## config.mk

```make
export PLATFORM = ihp-sg13g2
export DESIGN_NAME = ps2_key_decoder
export DESIGN_NICKNAME = d
export VERILOG_FILES = /design/src/rtl/ps2_key_decoder.sv
export SDC_FILE = /design/constraint.sdc
export NUM_CORES = 1
export LEC_CHECK = 0
export BUFFER_PORTS_ARGS = -buffer_cell sg13g2_buf_2
export CORE_MARGIN = 18
export CORE_UTILIZATION = 59
export CTS_CLUSTER_DIAMETER = 80
export DETAILED_ROUTE_END_ITERATION = 6
export GPL_TIMING_DRIVEN = 0
export PLACE_DENSITY = 0.88
export SYNTH_ARGS = -nofsm -noshare
export SYNTH_HDL_FRONTEND = slang
export SYNTH_SLANG_ARGS = --single-unit
```

## constraint.sdc

```tcl
create_clock -name clk -period 1.57 [get_ports clk]
set_clock_uncertainty 0.2 [all_clocks]
set_input_delay 0.314 -clock clk [delete_from_list [all_inputs] [get_ports clk]]
set_output_delay 0.314 -clock clk [all_outputs]
set_load 0.005 [all_outputs]
```

## src/rtl/ps2_key_decoder.sv

```systemverilog
// PS/2 keyboard receiver: it synchronizes and filters the line, frames 11-bit bytes,
// and strips the E0/F0 prefixes into key events with an auto-repeat-free Enter strobe.
module ps2_key_decoder #(
    parameter int FILTER_LEN     = 4,
    parameter int TIMEOUT_CYCLES = 200000
) (
    input  logic       clk,
    input  logic       reset,
    input  logic       ps2_clk,
    input  logic       ps2_data,
    output logic       key_valid,
    output logic [7:0] key_code,
    output logic       key_break,
    output logic       key_extended,
    output logic       enter_pulse,
    output logic       frame_err
);
    localparam int FW = $clog2(FILTER_LEN + 1);
    localparam int TW = $clog2(TIMEOUT_CYCLES + 1);
    localparam logic [7:0] CODE_EXT   = 8'hE0;
    localparam logic [7:0] CODE_BRK   = 8'hF0;
    localparam logic [7:0] CODE_ENTER = 8'h5A;

    typedef enum logic {IDLE, RECV} state_t;

    state_t      state_q, state_d;
    logic        clk_s1_q, clk_s1_d, clk_s2_q, clk_s2_d;
    logic        dat_s1_q, dat_s1_d, dat_s2_q, dat_s2_d;
    logic        filt_q, filt_d;
    logic [FW-1:0] filt_cnt_q, filt_cnt_d;
    logic [TW-1:0] tmo_q, tmo_d;
    logic [3:0]  bit_cnt_q, bit_cnt_d;
    logic [10:0] shift_q, shift_d;
    logic        ext_q, ext_d, brk_q, brk_d, held_q, held_d;
    logic        key_valid_q, key_valid_d;
    logic [7:0]  key_code_q, key_code_d;
    logic        key_break_q, key_break_d;
    logic        key_ext_q, key_ext_d;
    logic        enter_q, enter_d;
    logic        ferr_q, ferr_d;
    logic        flip, fall, frame_ok;
    logic [7:0]  rx_byte;

    always_comb begin
        clk_s1_d = ps2_clk;
        clk_s2_d = clk_s1_q;
        dat_s1_d = ps2_data;
        dat_s2_d = dat_s1_q;

        // The filtered clock follows the synchronized one only after FILTER_LEN
        // consecutive disagreeing samples, so short glitches never reach the FSM.
        flip       = 1'b0;
        filt_d     = filt_q;
        filt_cnt_d = '0;
        if (clk_s2_q != filt_q) begin
            if (filt_cnt_q == FW'(FILTER_LEN - 1)) begin
                flip   = 1'b1;
                filt_d = ~filt_q;
            end else begin
                filt_cnt_d = filt_cnt_q + FW'(1);
            end
        end
        fall = flip & filt_q;

        tmo_d = flip ? '0 : ((tmo_q >= TW'(TIMEOUT_CYCLES)) ? tmo_q : tmo_q + TW'(1));

        state_d     = state_q;
        bit_cnt_d   = bit_cnt_q;
        shift_d     = shift_q;
        ext_d       = ext_q;
        brk_d       = brk_q;
        held_d      = held_q;
        key_valid_d = 1'b0;
        key_code_d  = key_code_q;
        key_break_d = key_break_q;
        key_ext_d   = key_ext_q;
        enter_d     = 1'b0;
        ferr_d      = 1'b0;
        frame_ok    = 1'b0;
        rx_byte     = shift_d[8:1];

        case (state_q)
            IDLE: begin
                if (fall && !dat_s2_q) begin
                    shift_d   = {dat_s2_q, shift_q[10:1]};
                    bit_cnt_d = 4'd1;
                    state_d   = RECV;
                end
            end
            RECV: begin
                if (fall) begin
                    shift_d   = {dat_s2_q, shift_q[10:1]};
                    bit_cnt_d = bit_cnt_q + 4'd1;
                    if (bit_cnt_q == 4'd10) begin
                        state_d  = IDLE;
                        rx_byte  = shift_d[8:1];
                        frame_ok = ~shift_d[0] & shift_d[10] & (^shift_d[9:1]);
                        if (!frame_ok) begin
                            ferr_d = 1'b1;
                            ext_d  = 1'b0;
                            brk_d  = 1'b0;
                        end else if (rx_byte == CODE_EXT) begin
                            ext_d = 1'b1;
                        end else if (rx_byte == CODE_BRK) begin
                            brk_d = 1'b1;
                        end else begin
                            key_valid_d = 1'b1;
                            key_code_d  = rx_byte;
                            key_break_d = brk_q;
                            key_ext_d   = ext_q;
                            ext_d       = 1'b0;
                            brk_d       = 1'b0;
                            // Typematic repeats of a held Enter keep key_valid but not enter_pulse.
                            if (rx_byte == CODE_ENTER) begin
                                enter_d = ~brk_q & ~held_q;
                                held_d  = ~brk_q;
                            end
                        end
                    end
                end else if (tmo_q >= TW'(TIMEOUT_CYCLES)) begin
                    state_d = IDLE;
                end
            end
            default: state_d = IDLE;
        endcase
    end

    always_ff @(posedge clk) begin
        if (reset) begin
            state_q     <= IDLE;
            clk_s1_q    <= 1'b1;
            clk_s2_q    <= 1'b1;
            dat_s1_q    <= 1'b1;
            dat_s2_q    <= 1'b1;
            filt_q      <= 1'b1;
            filt_cnt_q  <= '0;
            tmo_q       <= '0;
            bit_cnt_q   <= '0;
            shift_q     <= '0;
            ext_q       <= 1'b0;
            brk_q       <= 1'b0;
            held_q      <= 1'b0;
            key_valid_q <= 1'b0;
            key_code_q  <= 8'h00;
            key_break_q <= 1'b0;
            key_ext_q   <= 1'b0;
            enter_q     <= 1'b0;
            ferr_q      <= 1'b0;
        end else begin
            state_q     <= state_d;
            clk_s1_q    <= clk_s1_d;
            clk_s2_q    <= clk_s2_d;
            dat_s1_q    <= dat_s1_d;
            dat_s2_q    <= dat_s2_d;
            filt_q      <= filt_d;
            filt_cnt_q  <= filt_cnt_d;
            tmo_q       <= tmo_d;
            bit_cnt_q   <= bit_cnt_d;
            shift_q     <= shift_d;
            ext_q       <= ext_d;
            brk_q       <= brk_d;
            held_q      <= held_d;
            key_valid_q <= key_valid_d;
            key_code_q  <= key_code_d;
            key_break_q <= key_break_d;
            key_ext_q   <= key_ext_d;
            enter_q     <= enter_d;
            ferr_q      <= ferr_d;
        end
    end

    assign key_valid    = key_valid_q;
    assign key_code     = key_code_q;
    assign key_break    = key_break_q;
    assign key_extended = key_ext_q;
    assign enter_pulse  = enter_q;
    assign frame_err    = ferr_q;
endmodule
```

==> impl_summary.log, run 1 <==
[metrics] outcome: complete, but fails checks
[metrics] failing checks: fanout limit, setup timing
[metrics] port buffer count: 16
[metrics] setup repair after global routing missed its margin: true
[metrics] Std-Cell Core Area: 0.00836 sq mm
[metrics] Sw Ratio: 0.146
[metrics] total number of tap cells: 0
[metrics] Hold Crit Endpoint: bit_cnt_q[3]$_SDFFE_PP0P_
[metrics] count of cell types in the netlist: 29
[metrics] Clk pwr share: 0.373
[metrics] power per cell area: 490 mW/mm^2
[metrics] critical path class: reg2reg
[metrics] average instance area after synthesis: 17.1 sq um
[metrics] DRC violation total after the first TritonRoute iteration: 204
[metrics] worst-skew pair later-pin latency: 0.33 ns
[metrics] internal power: 2.76 mW
[metrics] length of routed Metal4 wiring: 535 um
[metrics] critical path, cell by cell: xnor2_1 > xnor2_1 > xnor2_1 > buf_2 > xnor2_1 > buf_1 > nand4_1 > nor2_1
[metrics] post-DR vias/cell: 5.34
[metrics] boundary pin count: 17
[metrics] maximum clock path buffer count: 2
[metrics] max-capacitance violation count: 0
[metrics] Tcrit/Tclk final: 1.05
[metrics] pin count of the biggest net entering global routing: 17
[metrics] Synth area leader: dfrbpq_1
[metrics] Routed wire per std cell: 20.8 um
[metrics] first-pass GRT wire length: 13.5 mm
[metrics] final RePlAce weighted congestion: 0.463
[metrics] maximum resistive drop on vdd: 0.0239 V
[metrics] die footprint: 0.0165 sq mm
[metrics] worst endpoint data arrival time: 1.64 ns
[metrics] detailed-route via count: 2,337
[metrics] share of synthesized area occupied by flip-flops and latches: 0.554
[metrics] proportion of netlist area held by the largest area contributor: 0.554
[metrics] capture instance of the worst register-to-register path: enter_pulse$_SDFF_PP0_
[metrics] highest attainable clock frequency: 607 MHz
[metrics] DRC violation count after routing: 0
[metrics] count of warnings emitted by yosys: 1
[metrics] total power draw: 3.23 mW
[metrics] clock input transition at the sequential cells of the worst setup and hold paths: 0.03 ns
[metrics] CTS HTree Levels: 4
[metrics] R2R depth: 8
[metrics] Metal2 routed wirelength after detailed routing: 5.39 mm
[metrics] Detailed Route WL: 9.09 mm
[metrics] register-to-register setup slack: -0.08 ns
[metrics] gate count after technology mapping: 294
[metrics] relative slew slack: 0.863
[metrics] crit path capture type: flip-flop
[metrics] measured slew at the worst slew-check pin: 0.345 ns
[metrics] largest driver fanout on the critical path: 4
[metrics] Combinational Power Share: 0.018
[metrics] biggest area contributors in the synthesized netlist: dfrbpq_1 (55%), xnor2_1 (6.9%), nand2_1 (5.8%)
[metrics] count of nets left with antenna violations after detail routing: 0
[metrics] critical path startpoint: shift_q[10]$_SDFFE_PP0P_
[metrics] number of CTS-inserted buffers: 17
[metrics] Final setup violation count: 14
[metrics] share of total power in sequential cells: 0.609
[metrics] slowest stage delay, CP: 0.21 ns
[metrics] total Metal3 wirelength after detailed routing: 3.17 mm
[metrics] class of the worst hold path: in2reg
[metrics] pins over their fanout limit: 1
[metrics] std cell rows: 24
[metrics] combined global-route utilization of all metal layers: 0.0766
[metrics] Worst setup SP type: flip-flop
[metrics] ANT cells: 0
[metrics] die outline width: 128 um
[metrics] TritonCTS clock tree: done
[metrics] number of max-slew violations in the final report: 0
[metrics] hold path cells: 3
[metrics] ys flop type: dfrbpq_1
[metrics] Syn-to-layout area delta: 30.8%
[metrics] crit path setup slack, layout: -0.0788 ns
[metrics] first drt pass iteration count: 4
[metrics] total congestion overflow: 0
[metrics] Hold Slack: 0.0372 ns
[metrics] Clock Sink Count: 57
[metrics] most common cell after layout, fill and taps aside: tiehi
[metrics] leading cell types in the layout, fill and taps excluded: tiehi (57), dfrbpq_1 (46), buf_1 (41), nor2_1 (33), nand2_1 (32)
[metrics] Post-Synthesis Cell Area: 0.00504 sq mm
[metrics] required arrival time at the worst endpoint: 1.56 ns
[metrics] reg-to-reg startpoint: shift_q[10]$_SDFFE_PP0P_
[metrics] count of nets after finishing: 437
[metrics] Clock Tree Root: buf_4
[metrics] slowest library cell on the worst path: dfrbpq_1
[metrics] Final Hold Fails: 0
[metrics] via count of the first global-routing pass: 2,205
[metrics] total of flip-flops plus latches after synthesis: 57
[metrics] Worst Min Path Start: reset
[metrics] layout cell share with drive strength beyond 1: 0.180
[metrics] starting density of the core: 0.603
[metrics] leakage: 159 nW
[metrics] P_sw: 0.471 mW
[metrics] Tmin final: 1.65 ns
[metrics] cell with the most instances on the worst path: xnor2_1
[metrics] Post-DP HPWL: 5.91 mm
[metrics] number of antenna violations at the first check in global routing: 0
[metrics] Die Y-Extent: 128 um
-- worst max path at each step --
stage / end / slack (ns)
2_1_floorplan: held_q$_SDFFE_PP0P_ / 0.19
3_3_place_gp: tmo_q[14]$_SDFFE_PP0N_ / 0.03
3_5_place_dp: key_code[6]$_SDFFE_PP0P_ / -0.34
4_1_cts: tmo_q[10]$_SDFFE_PP0N_ / 0.001
5_1_grt: enter_pulse$_SDFF_PP0_ / -0.19
6_report: enter_pulse$_SDFF_PP0_ / -0.08
-- per-layer routing --
layer | vias to the layer above | part of all wire | GRT usage
Metal5 | - | 0 | 0
Metal4 | 0 | 0.059 | 0.000875
Metal3 | 67 | 0.35 | 0.103
Metal2 | 1018 | 0.59 | 0.217
Metal1 | 1252 | - | -
-- logic make-up after synthesis --
kind of cell,Yosys count,share of synthesized area
xor+xnor,29,0.0835
other cells,1,0.00144
flops,57,0.554
compound gates,34,0.0623
buf+inv,20,0.0310
simple gates,150,0.257
mux,3,0.0112
-- power by group through the flow --
stage	Combinational [mW]	Sequential [mW]	Clock [mW]
2_1_floorplan	0.0354	1.99	0
3_3_place_gp	0.0442	1.99	0
3_5_place_dp	0.0485	1.99	0
4_1_cts	0.0534	1.97	1.22
5_1_grt	0.0659	1.97	1.29
6_report	0.0580	1.97	1.21
-- registers in the layout (all words and copies together) (netlist names), 3 cells and up --
signal,cells
tmo_q,18
shift_q,10
key_code,8
bit_cnt_q,4
filt_cnt_q,3
-- worst max-delay path, delay by kind of cell (launching register included) --
kind,cells,cell delay (ns)
simple gates,2,0.26
xor+xnor,4,0.60
buf+inv,2,0.24
flops,1,0.21
-- stage by stage --
stage | setup slack [ns] | std cells | area (sq um) | utilization | setup TNS (ns)
after global routing | -0.189 | 438 | 6590 | 0.789 | -1.69
after global placement | 0.0325 | 366 | 5590 | 0.669 | 0
after CTS | 0.00122 | 417 | 6320 | 0.756 | 0
after floorplan | 0.190 | 350 | 5450 | - | 0
final | -0.0788 | 438 | 6590 | 0.789 | -0.584
after detailed placement | -0.338 | 378 | 5680 | 0.679 | -3.04
-- final cells by class --
class,instances,area (sq um)
clock inverters,7,38.1
repair buffers,65,617
clock buffers,17,392
fillers,309,1770
tie cells,57,414
multi-input cells,216,2150
inverters,9,49.0
plain buffers,10,118
flip-flops and latches,57,2810
-- synth_stat cells, types with 6 or more instances --
cell type	number
a21oi_1	27
and2_1	7
buf_1	7
dfrbpq_1	57
inv_1	9
nand2_1	40
nand2b_1	14
nand3_1	10
nand4_1	9
nor2_1	35
nor2b_1	7
nor3_1	9
nor4_1	6
xnor2_1	24
-- repair_timing --
item,in CTS,in global routing
gates cloned,0,0
setup endpoints to repair,22,36
setup buffers,14,21
gates resized for setup,24,24
pin swaps,9,19
hold endpoints to repair,2,0
hold buffers,2,0
No activity file was read; power rests on OpenSTA's default activity.
==> run 2: changes to the inputs <==
--- a/config.mk
+++ b/config.mk
@@ -5,6 +5,7 @@
 export SDC_FILE = /design/constraint.sdc
 export NUM_CORES = 1
 export LEC_CHECK = 0
+export ABC_AREA = 1
 export BUFFER_PORTS_ARGS = -buffer_cell sg13g2_buf_2
 export CORE_MARGIN = 18
 export CORE_UTILIZATION = 59
==> run 2 against run 1 <==
Compared with the run above: the run still ends with fanout limit, setup timing unresolved; area after synthesis shrank 1.8%; first-iteration DRC count shrank 33%; synthesized cell count grew 6.5%; clock power is essentially flat; cell count grew 0.23%; routed wire length grew 9.2%; sequential power is essentially flat; largest cell class unchanged; largest power group unchanged.
==> impl_summary.log, run 2 <==
[metrics] count leader, synth: dfrbpq_1
[metrics] cell family contributing the most delay on the critical path: simple AND/OR/NAND/NOR gates
[metrics] std cell rows: 23 (-4.2%)
[metrics] largest driver fanout on the critical path: 8 (+4)
[metrics] worst endpoint data arrival time: 1.69 ns (+0.05 ns)
[metrics] highest attainable clock frequency: 591 MHz (-2.6%)
[metrics] Post-DP HPWL: 5.77 mm (-2.3%)
[metrics] area share of xor/xnor cells in the synthesized design: 0.0264 (-0.0571)
[metrics] critical path, cell by cell: xnor2_1 > nand2_2 > nand2_2 > nand2b_1 > nand2_1 > nand2_1 > nand2_2 > nand2_2 > nor2b_2 > buf_8 > buf_16 > nand2_1 > a21oi_1
[metrics] outcome: complete, but fails checks
[metrics] slowest library cell on the worst path: dfrbpq_2
[metrics] number of filler instances in the final layout: 287 (-7.1%)
[metrics] proportion of netlist area held by the largest area contributor: 0.564 (+0.00994)
[metrics] max-capacitance violation count: 0 (unchanged)
[metrics] layout cell share with drive strength beyond 1: 0.196 (+0.0155)
[metrics] pins over their fanout limit: 1 (unchanged)
[metrics] gate count after technology mapping: 313 (+6.5%)
[metrics] Hold Slack: 0.0435 ns (+0.00631 ns)
[metrics] port buffer count: 15 (-1)
[metrics] biggest area contributors in the synthesized netlist: dfrbpq_1 (56%), nand2_1 (7.8%), a21oi_1 (6.2%)
[metrics] total number of tap cells: 0 (unchanged)
[metrics] clock input transition at the sequential cells of the worst setup and hold paths: 0.03 ns (about the same)
[metrics] Final Hold Fails: 0 (unchanged)
[metrics] area fraction in compound gates after synthesis: 0.0934 (+0.0312)
[metrics] count of nets left with antenna violations after detail routing: 0 (unchanged)
[metrics] pre-CTS setup slack: -0.192 ns (+0.146 ns)
[metrics] Worst setup SP type: flip-flop
[metrics] total power draw: 3.24 mW (+0.31%)
[metrics] number of standard cells in the final layout excluding fillers: 439 (+0.23%)
[metrics] post-synthesis share of cell area spent on and, or, nand and nor gates: 0.251 (-0.00529)
[metrics] number of CTS-inserted buffers: 17 (unchanged)
[metrics] number of antenna violations at the first check in global routing: 0 (unchanged)
[metrics] first-pass GRT wire length: 13.8 mm (+2.5%)
[metrics] crit path setup slack, layout: -0.123 ns (-0.0446 ns)
[metrics] leakage: 143 nW (-10%)
[metrics] post-DR vias/cell: 5.71 (+7.0%)
[metrics] pin count of the biggest net entering global routing: 17 (unchanged)
[metrics] most common cell after layout, fill and taps aside: tiehi
[metrics] power per cell area: 509 mW/mm^2 (+3.8%)
[metrics] first drt pass iteration count: 5 (+1)
[metrics] relative slew slack: 0.892 (+0.0297)
[metrics] largest family of logic cells by synthesized area: simple AND/OR/NAND/NOR gates
[metrics] detailed-route via count: 2,507 (+7.3%)
[metrics] register ranked first by flip-flop count: tmo_q
[metrics] Final setup violation count: 15 (+1)
[metrics] total congestion overflow: 0 (unchanged)
[metrics] max reg flops: 18 (unchanged)
[metrics] fin area: 0.00637 sq mm (-3.3%)
[metrics] die outline width: 128 um (-0.64%)
[metrics] ys flop type: dfrbpq_1
[metrics] Clock Tree Root: buf_4
[metrics] maximum resistive drop on vdd: 0.00318 V (-87%)
[metrics] Die Y-Extent: 128 um (-0.64%)
[metrics] DRC violation total after the first TritonRoute iteration: 136 (-33%)
[metrics] starting density of the core: 0.624 (+0.0216)
[metrics] ANT cells: 0 (unchanged)
[metrics] multiplexer share of the synthesized area: 0 (-0.0112)
[metrics] count of warnings emitted by yosys: 1 (unchanged)
[metrics] Area after DPL: 0.00556 sq mm (-2.1%)
[metrics] Post-Synthesis Cell Area: 0.00495 sq mm (-1.8%)
[metrics] Std-Cell Core Area: 0.00793 sq mm (-5.2%)
[metrics] Tmin final: 1.69 ns (+0.0446 ns)
[metrics] cell with the most instances on the worst path: nand2_2
[metrics] worst-skew pair later-pin latency: 0.33 ns (about the same)
[metrics] measured slew at the worst slew-check pin: 0.270 ns (-0.0746 ns)
[metrics] total of flip-flops plus latches after synthesis: 57 (unchanged)
[metrics] Syn-to-layout area delta: 28.7%
[metrics] Buffers & Inverters on Critical Path: 2 (unchanged)
[metrics] Detailed Route WL: 9.93 mm (+9.2%)
[metrics] number of max-slew violations in the final report: 0 (unchanged)
[metrics] most used standard cells in the synthesized netlist: dfrbpq_1 (57), nand2_1 (53), inv_1 (42)
[metrics] maximum clock path buffer count: 2 (unchanged)
[metrics] crit path capture type: flip-flop
[metrics] setup TNS after final layout: -1.13 ns (-0.548 ns)
[metrics] setup repair after global routing missed its margin: true
[metrics] via count of the first global-routing pass: 2,295 (+4.1%)
[metrics] boundary pin count: 17 (unchanged)
[metrics] share of synthesized area occupied by flip-flops and latches: 0.564 (+0.00994)
[metrics] count of cell types in the netlist: 26 (-10%)
[metrics] leading cell types in the layout, fill and taps excluded: tiehi (57), dfrbpq_1 (50), inv_1 (49), nand2_1 (38), a21oi_1 (29)
[metrics] average instance area after synthesis: 15.8 sq um (-7.7%)
[metrics] CTS HTree Levels: 4 (unchanged)
[metrics] required arrival time at the worst endpoint: 1.56 ns (about the same)
[metrics] Synth area leader: dfrbpq_1
[metrics] final RePlAce weighted congestion: 0.452 (-2.4%)
[metrics] failing checks: fanout limit, setup timing
[metrics] die footprint: 0.0163 sq mm (-1.3%)
[metrics] Tcrit/Tclk final: 1.08 (+0.0284)
[metrics] class of the worst hold path: in2reg
[metrics] slowest stage delay, CP: 0.21 ns (about the same)
[metrics] # placed instances: 393 (+4.0%)
[metrics] count of nets after finishing: 438 (+0.23%)
[metrics] final core utilization: 0.804 (+0.0153)
[metrics] TritonCTS clock tree: done
[metrics] DRC violation count after routing: 0 (unchanged)
[metrics] critical path class: reg2reg
[metrics] Routed wire per std cell: 22.6 um (+9.0%)
[metrics] Clock Sink Count: 57 (unchanged)
[metrics] combined global-route utilization of all metal layers: 0.0780 (+0.00141)
run 2: what timing repair did:
action,4_1_cts,5_1_grt
gates resized for setup,15,28
pin swaps,1,15
endpoints found under the setup margin,13,25
hold buffers,3,0
endpoints found under the hold margin,3,0
setup buffers,8,12
run 2: final cells by class:
type                       instances  area [sq um]  area share
multi-input combinational        204          1940       0.305
tie                               57           414      0.0649
inverter                          45           254      0.0399
clock buffer                      17           392      0.0615
timing repair buffer              46           470      0.0737
sequential                        57          2810       0.440
clock inverter                     7          38.1     0.00598
buffer                             6          59.9     0.00939
run 2: routing by layer:
layer	global-route usage	vias to the layer above	part of all wire	wire length, um
Metal4	0.00500	0	0.090	896
Metal3	0.109	144	0.38	3750
Metal5	0	-	0	0
Metal2	0.212	1106	0.53	5280
Metal1	-	1257	-	-
run 2: worst reg2reg max path: cells and delay by family (launching register included):
kind / cells / stage delay (ns)
AOI/OAI and AO/OA: 1 / 0.09
xor gates and xnor gates: 1 / 0.16
buffers and inverters: 2 / 0.19
DFF: 1 / 0.21
and+or+nand+nor: 9 / 0.71
run 2: logic make-up (layout without fill, tap and decap cells):
logic type / Yosys count / after routing
compound gates: 51 / 51
xor+xnor: 9 / 9
buf+inv: 51 / 121
flops: 57 / 57
other cells: 1 / 57
simple gates: 144 / 144
run 2: worst paths after layout:
path,slack (ns),start,to,cells after the start
worst max register to register,-0.12,shift_q[2]$_SDFFE_PP0P_,key_code[3]$_SDFFE_PP0P_,13
worst max-delay path,-0.12,shift_q[2]$_SDFFE_PP0P_,key_code[3]$_SDFFE_PP0P_,13
worst min-delay path,0.04,reset,enter_pulse$_SDFF_PP0_,3
worst min register to register,0.07,clk_s1_q$_SDFF_PP1_,clk_s2_q$_SDFF_PP1_,1
run 2: power breakdown:
part | switching [mW] | internal [mW]
Combinational | 0.0450 | 0.0181
Sequential | 0.00421 | 1.96
Clock | 0.434 | 0.779
==> run 3: changes to the inputs <==
--- a/config.mk
+++ b/config.mk
@@ -12,6 +12,8 @@
 export CTS_CLUSTER_DIAMETER = 80
 export DETAILED_ROUTE_END_ITERATION = 6
 export GPL_TIMING_DRIVEN = 0
+export HOLD_SLACK_MARGIN = 0.15
+export MAX_ROUTING_LAYER = Metal4
 export PLACE_DENSITY = 0.88
 export SYNTH_ARGS = -nofsm -noshare
 export SYNTH_HDL_FRONTEND = slang
==> run 3 against run 2 <==
Compared with the run above: the run still ends with fanout limit, setup timing unresolved; die area is the same; cell count grew 13%; critical path depth shrank 1; sequential power is essentially flat; flip-flop and latch count is the same.
==> impl_summary.log, run 3 (synthesis gave the netlist of run 2 again) <==
[metrics] outcome: complete, but fails checks
[metrics] failing checks: fanout limit, setup timing
[metrics] Die Y-Extent: 128 um (unchanged)
[metrics] Std-Cell Core Area: 0.00793 sq mm (unchanged)
[metrics] starting density of the core: 0.624 (unchanged)
[metrics] number of standard cells in the final layout excluding fillers: 496 (+13%)
[metrics] Post-DP HPWL: 5.77 mm (unchanged)
[metrics] CTS HTree Levels: 4 (unchanged)
[metrics] setup repair after global routing missed its margin: true
[metrics] Hold Slack: 0.158 ns (+0.114 ns)
[metrics] ANT cells: 0 (unchanged)
[metrics] leading cell types in the layout, fill and taps excluded: tiehi (57), inv_1 (47), dfrbpq_1 (46), dlygate4sd3_1 (46), buf_1 (36)
[metrics] die outline width: 128 um (unchanged)
[metrics] cell family contributing the most delay on the critical path: simple AND/OR/NAND/NOR gates
[metrics] Worst setup SP type: flip-flop
[metrics] clock input transition at the sequential cells of the worst setup and hold paths: 0.04 ns (about the same)
[metrics] max reg flops: 18 (unchanged)
[metrics] std cell rows: 23 (unchanged)
[metrics] fin area: 0.00729 sq mm (+14%)
[metrics] Tmin final: 1.84 ns (+0.147 ns)
[metrics] Stages on worst setup path: 12 (-1)
[metrics] total Metal3 wirelength after detailed routing: 6.30 mm (+68%)
[metrics] Final setup violation count: 28 (+13)
[metrics] Tcrit/Tclk final: 1.17 (+0.0937)
[metrics] layout cell share with drive strength beyond 1: 0.220 (+0.0239)
[metrics] leakage: 120 nW (-16%)
[metrics] reg-to-reg startpoint: shift_q[4]$_SDFFE_PP0P_
[metrics] worst endpoint data arrival time: 1.83 ns (+0.14 ns)
[metrics] Clock Tree Root: buf_4
[metrics] Metal2 routed wirelength after detailed routing: 7.51 mm (+42%)
[metrics] slowest stage delay, CP: 0.24 ns (+0.03 ns)
[metrics] critical path startpoint: shift_q[4]$_SDFFE_PP0P_
[metrics] capture instance of the worst register-to-register path: enter_pulse$_SDFF_PP0_
[metrics] R2R depth: 12 (-1)
[metrics] class of the worst hold path: reg2reg
[metrics] slowest library cell on the worst path: dfrbpq_2
[metrics] combined global-route utilization of all metal layers: 0.160 (+0.0822)
[metrics] max-capacitance violation count: 0 (unchanged)
[metrics] # placed instances: 393 (unchanged)
[metrics] required arrival time at the worst endpoint: 1.56 ns (about the same)
[metrics] first drt pass iteration count: 5 (unchanged)
[metrics] DRC violation count after routing: 0 (unchanged)
[metrics] die footprint: 0.0163 sq mm (unchanged)
[metrics] relative slew slack: 0.881 (-0.0110)
[metrics] end of the critical path: enter_pulse$_SDFF_PP0_
[metrics] count of nets after finishing: 495 (+13%)
[metrics] worst-skew pair later-pin latency: 0.34 ns (about the same)
[metrics] register ranked first by flip-flop count: tmo_q
[metrics] first-pass GRT wire length: 20.1 mm (+46%)
[metrics] Routed wire per std cell: 34.4 um (+52%)
[metrics] boundary pin count: 17 (unchanged)
[metrics] pins over their fanout limit: 1 (unchanged)
[metrics] maximum resistive drop on vdd: 0.00610 V (+92%)
[metrics] port buffer count: 15 (unchanged)
[metrics] Syn-to-layout area delta: 47.2%
[metrics] count of nets left with antenna violations after detail routing: 0 (unchanged)
[metrics] Detailed Route WL: 17.1 mm (+72%)
[metrics] power per cell area: 462 mW/mm^2 (-9.2%)
[metrics] critical path class: reg2reg
[metrics] pin count of the biggest net entering global routing: 17 (unchanged)
[metrics] Worst Min Path Start: shift_q[8]$_SDFFE_PP0P_
[metrics] total number of tap cells: 0 (unchanged)
[metrics] total power draw: 3.37 mW (+3.8%)
[metrics] Final Hold Fails: 0 (unchanged)
[metrics] Buffers & Inverters on Critical Path: 1 (-1)
[metrics] number of antenna violations at the first check in global routing: 0 (unchanged)
[metrics] critical path, cell by cell: xor2_1 > nand2_1 > nand2_2 > nand2b_1 > nand2_1 > nand2_1 > nand2_2 > nand2_2 > buf_2 > nor3_2 > nand3_1 > nor2b_1
[metrics] most common cell after layout, fill and taps aside: tiehi
[metrics] length of routed Metal4 wiring: 3.27 mm (+270%)
[metrics] largest driver fanout on the critical path: 4 (-4)
[metrics] via count of the first global-routing pass: 2,917 (+27%)
[metrics] crit path capture type: flip-flop
[metrics] register-to-register setup slack: -0.27 ns (-0.15 ns)
[metrics] highest attainable clock frequency: 543 MHz (-8.0%)
[metrics] TritonCTS clock tree: done
[metrics] number of filler instances in the final layout: 156 (-46%)
[metrics] final RePlAce weighted congestion: 0.555 (+23%)
[metrics] detailed-route via count: 3,389 (+35%)
[metrics] DRC violation total after the first TritonRoute iteration: 414 (+200%)
[metrics] Area after DPL: 0.00556 sq mm (unchanged)
[metrics] maximum clock path buffer count: 2 (unchanged)
[metrics] number of CTS-inserted buffers: 17 (unchanged)
[metrics] number of max-slew violations in the final report: 0 (unchanged)
[metrics] Clock Sink Count: 57 (unchanged)
[metrics] post-DR vias/cell: 6.83 (+20%)
[metrics] crit path setup slack, layout: -0.271 ns (-0.147 ns)
[metrics] measured slew at the worst slew-check pin: 0.298 ns (+0.0276 ns)
[metrics] total congestion overflow: 0 (unchanged)
-- run 3: changes by cell type in the layout (fill, tap and decap cells not counted), moves of 5 or more --
cell,before,now
dlygate4sd3_1,3,46
buf_1,27,36
a21oi_1,29,24
a21oi_2,5,10
nand2_1,38,33
nand2_2,19,24
-- run 3: layer usage --
metal	share of wire	track usage	vias up
Metal3	0.37	0.146	417
Metal5	0	-	-
Metal2	0.44	0.321	1612
Metal1	-	-	1360
Metal4	0.19	0.0179	0
-- run 3: power by group --
part / internal (mW) / switching (mW)
combinational: 0.0317 / 0.0648
sequential: 1.96 / 0.00453
clock: 0.782 / 0.521
-- run 3: worst min-delay path by stage --
stage / depth (start not counted) / end / slack [ns]
2_1_floorplan: 1 / clk_s2_q$_SDFF_PP1_ / 0.05
3_3_place_gp: 1 / dat_s2_q$_SDFF_PP1_ / 0.05
3_5_place_dp: 1 / clk_s2_q$_SDFF_PP1_ / 0.06
4_1_cts: 2 / tmo_q[15]$_SDFFE_PP0N_ / 0.15
5_1_grt: 2 / key_code[6]$_SDFFE_PP0P_ / 0.16
6_report: 2 / key_code[6]$_SDFFE_PP0P_ / 0.16
-- run 3: layout make-up --
type / count / area, sq um / share of cell area
Multi-Input combinational cell: 204 / 2000 / 0.275
Clock inverter: 7 / 38.1 / 0.00523
Inverter: 45 / 258 / 0.0354
Clock buffer: 17 / 392 / 0.0538
Sequential cell: 57 / 2810 / 0.386
Tie cell: 57 / 414 / 0.0568
Buffer: 6 / 61.7 / 0.00847
Timing Repair Buffer: 103 / 1310 / 0.180
-- run 3: worst min-delay path: stages, from the launching register on --
cell and delay [ns]:
dfrbpq_2 0.22, nand2_2 0.05, a21oi_2 0.05
-- run 3: repair_timing --
action | CTS | global route
hold endpoints to repair | 39 | 0
gates resized for setup | 15 | 52
hold buffers | 46 | 0
setup buffers | 8 | 25
pin swaps | 1 | 21
endpoints found under the setup margin | 13 | 36
-- run 3: metrics by stage --
stage                      util  setup WS (ns)  setup TNS, ns
final                     0.919         -0.271          -3.23
after global routing      0.919         -0.323          -3.85
after detailed placement  0.701         -0.192          -3.66
after floorplan               -          0.198              0
after CTS                 0.864         0.0185              0
after global placement    0.693         0.0385              0
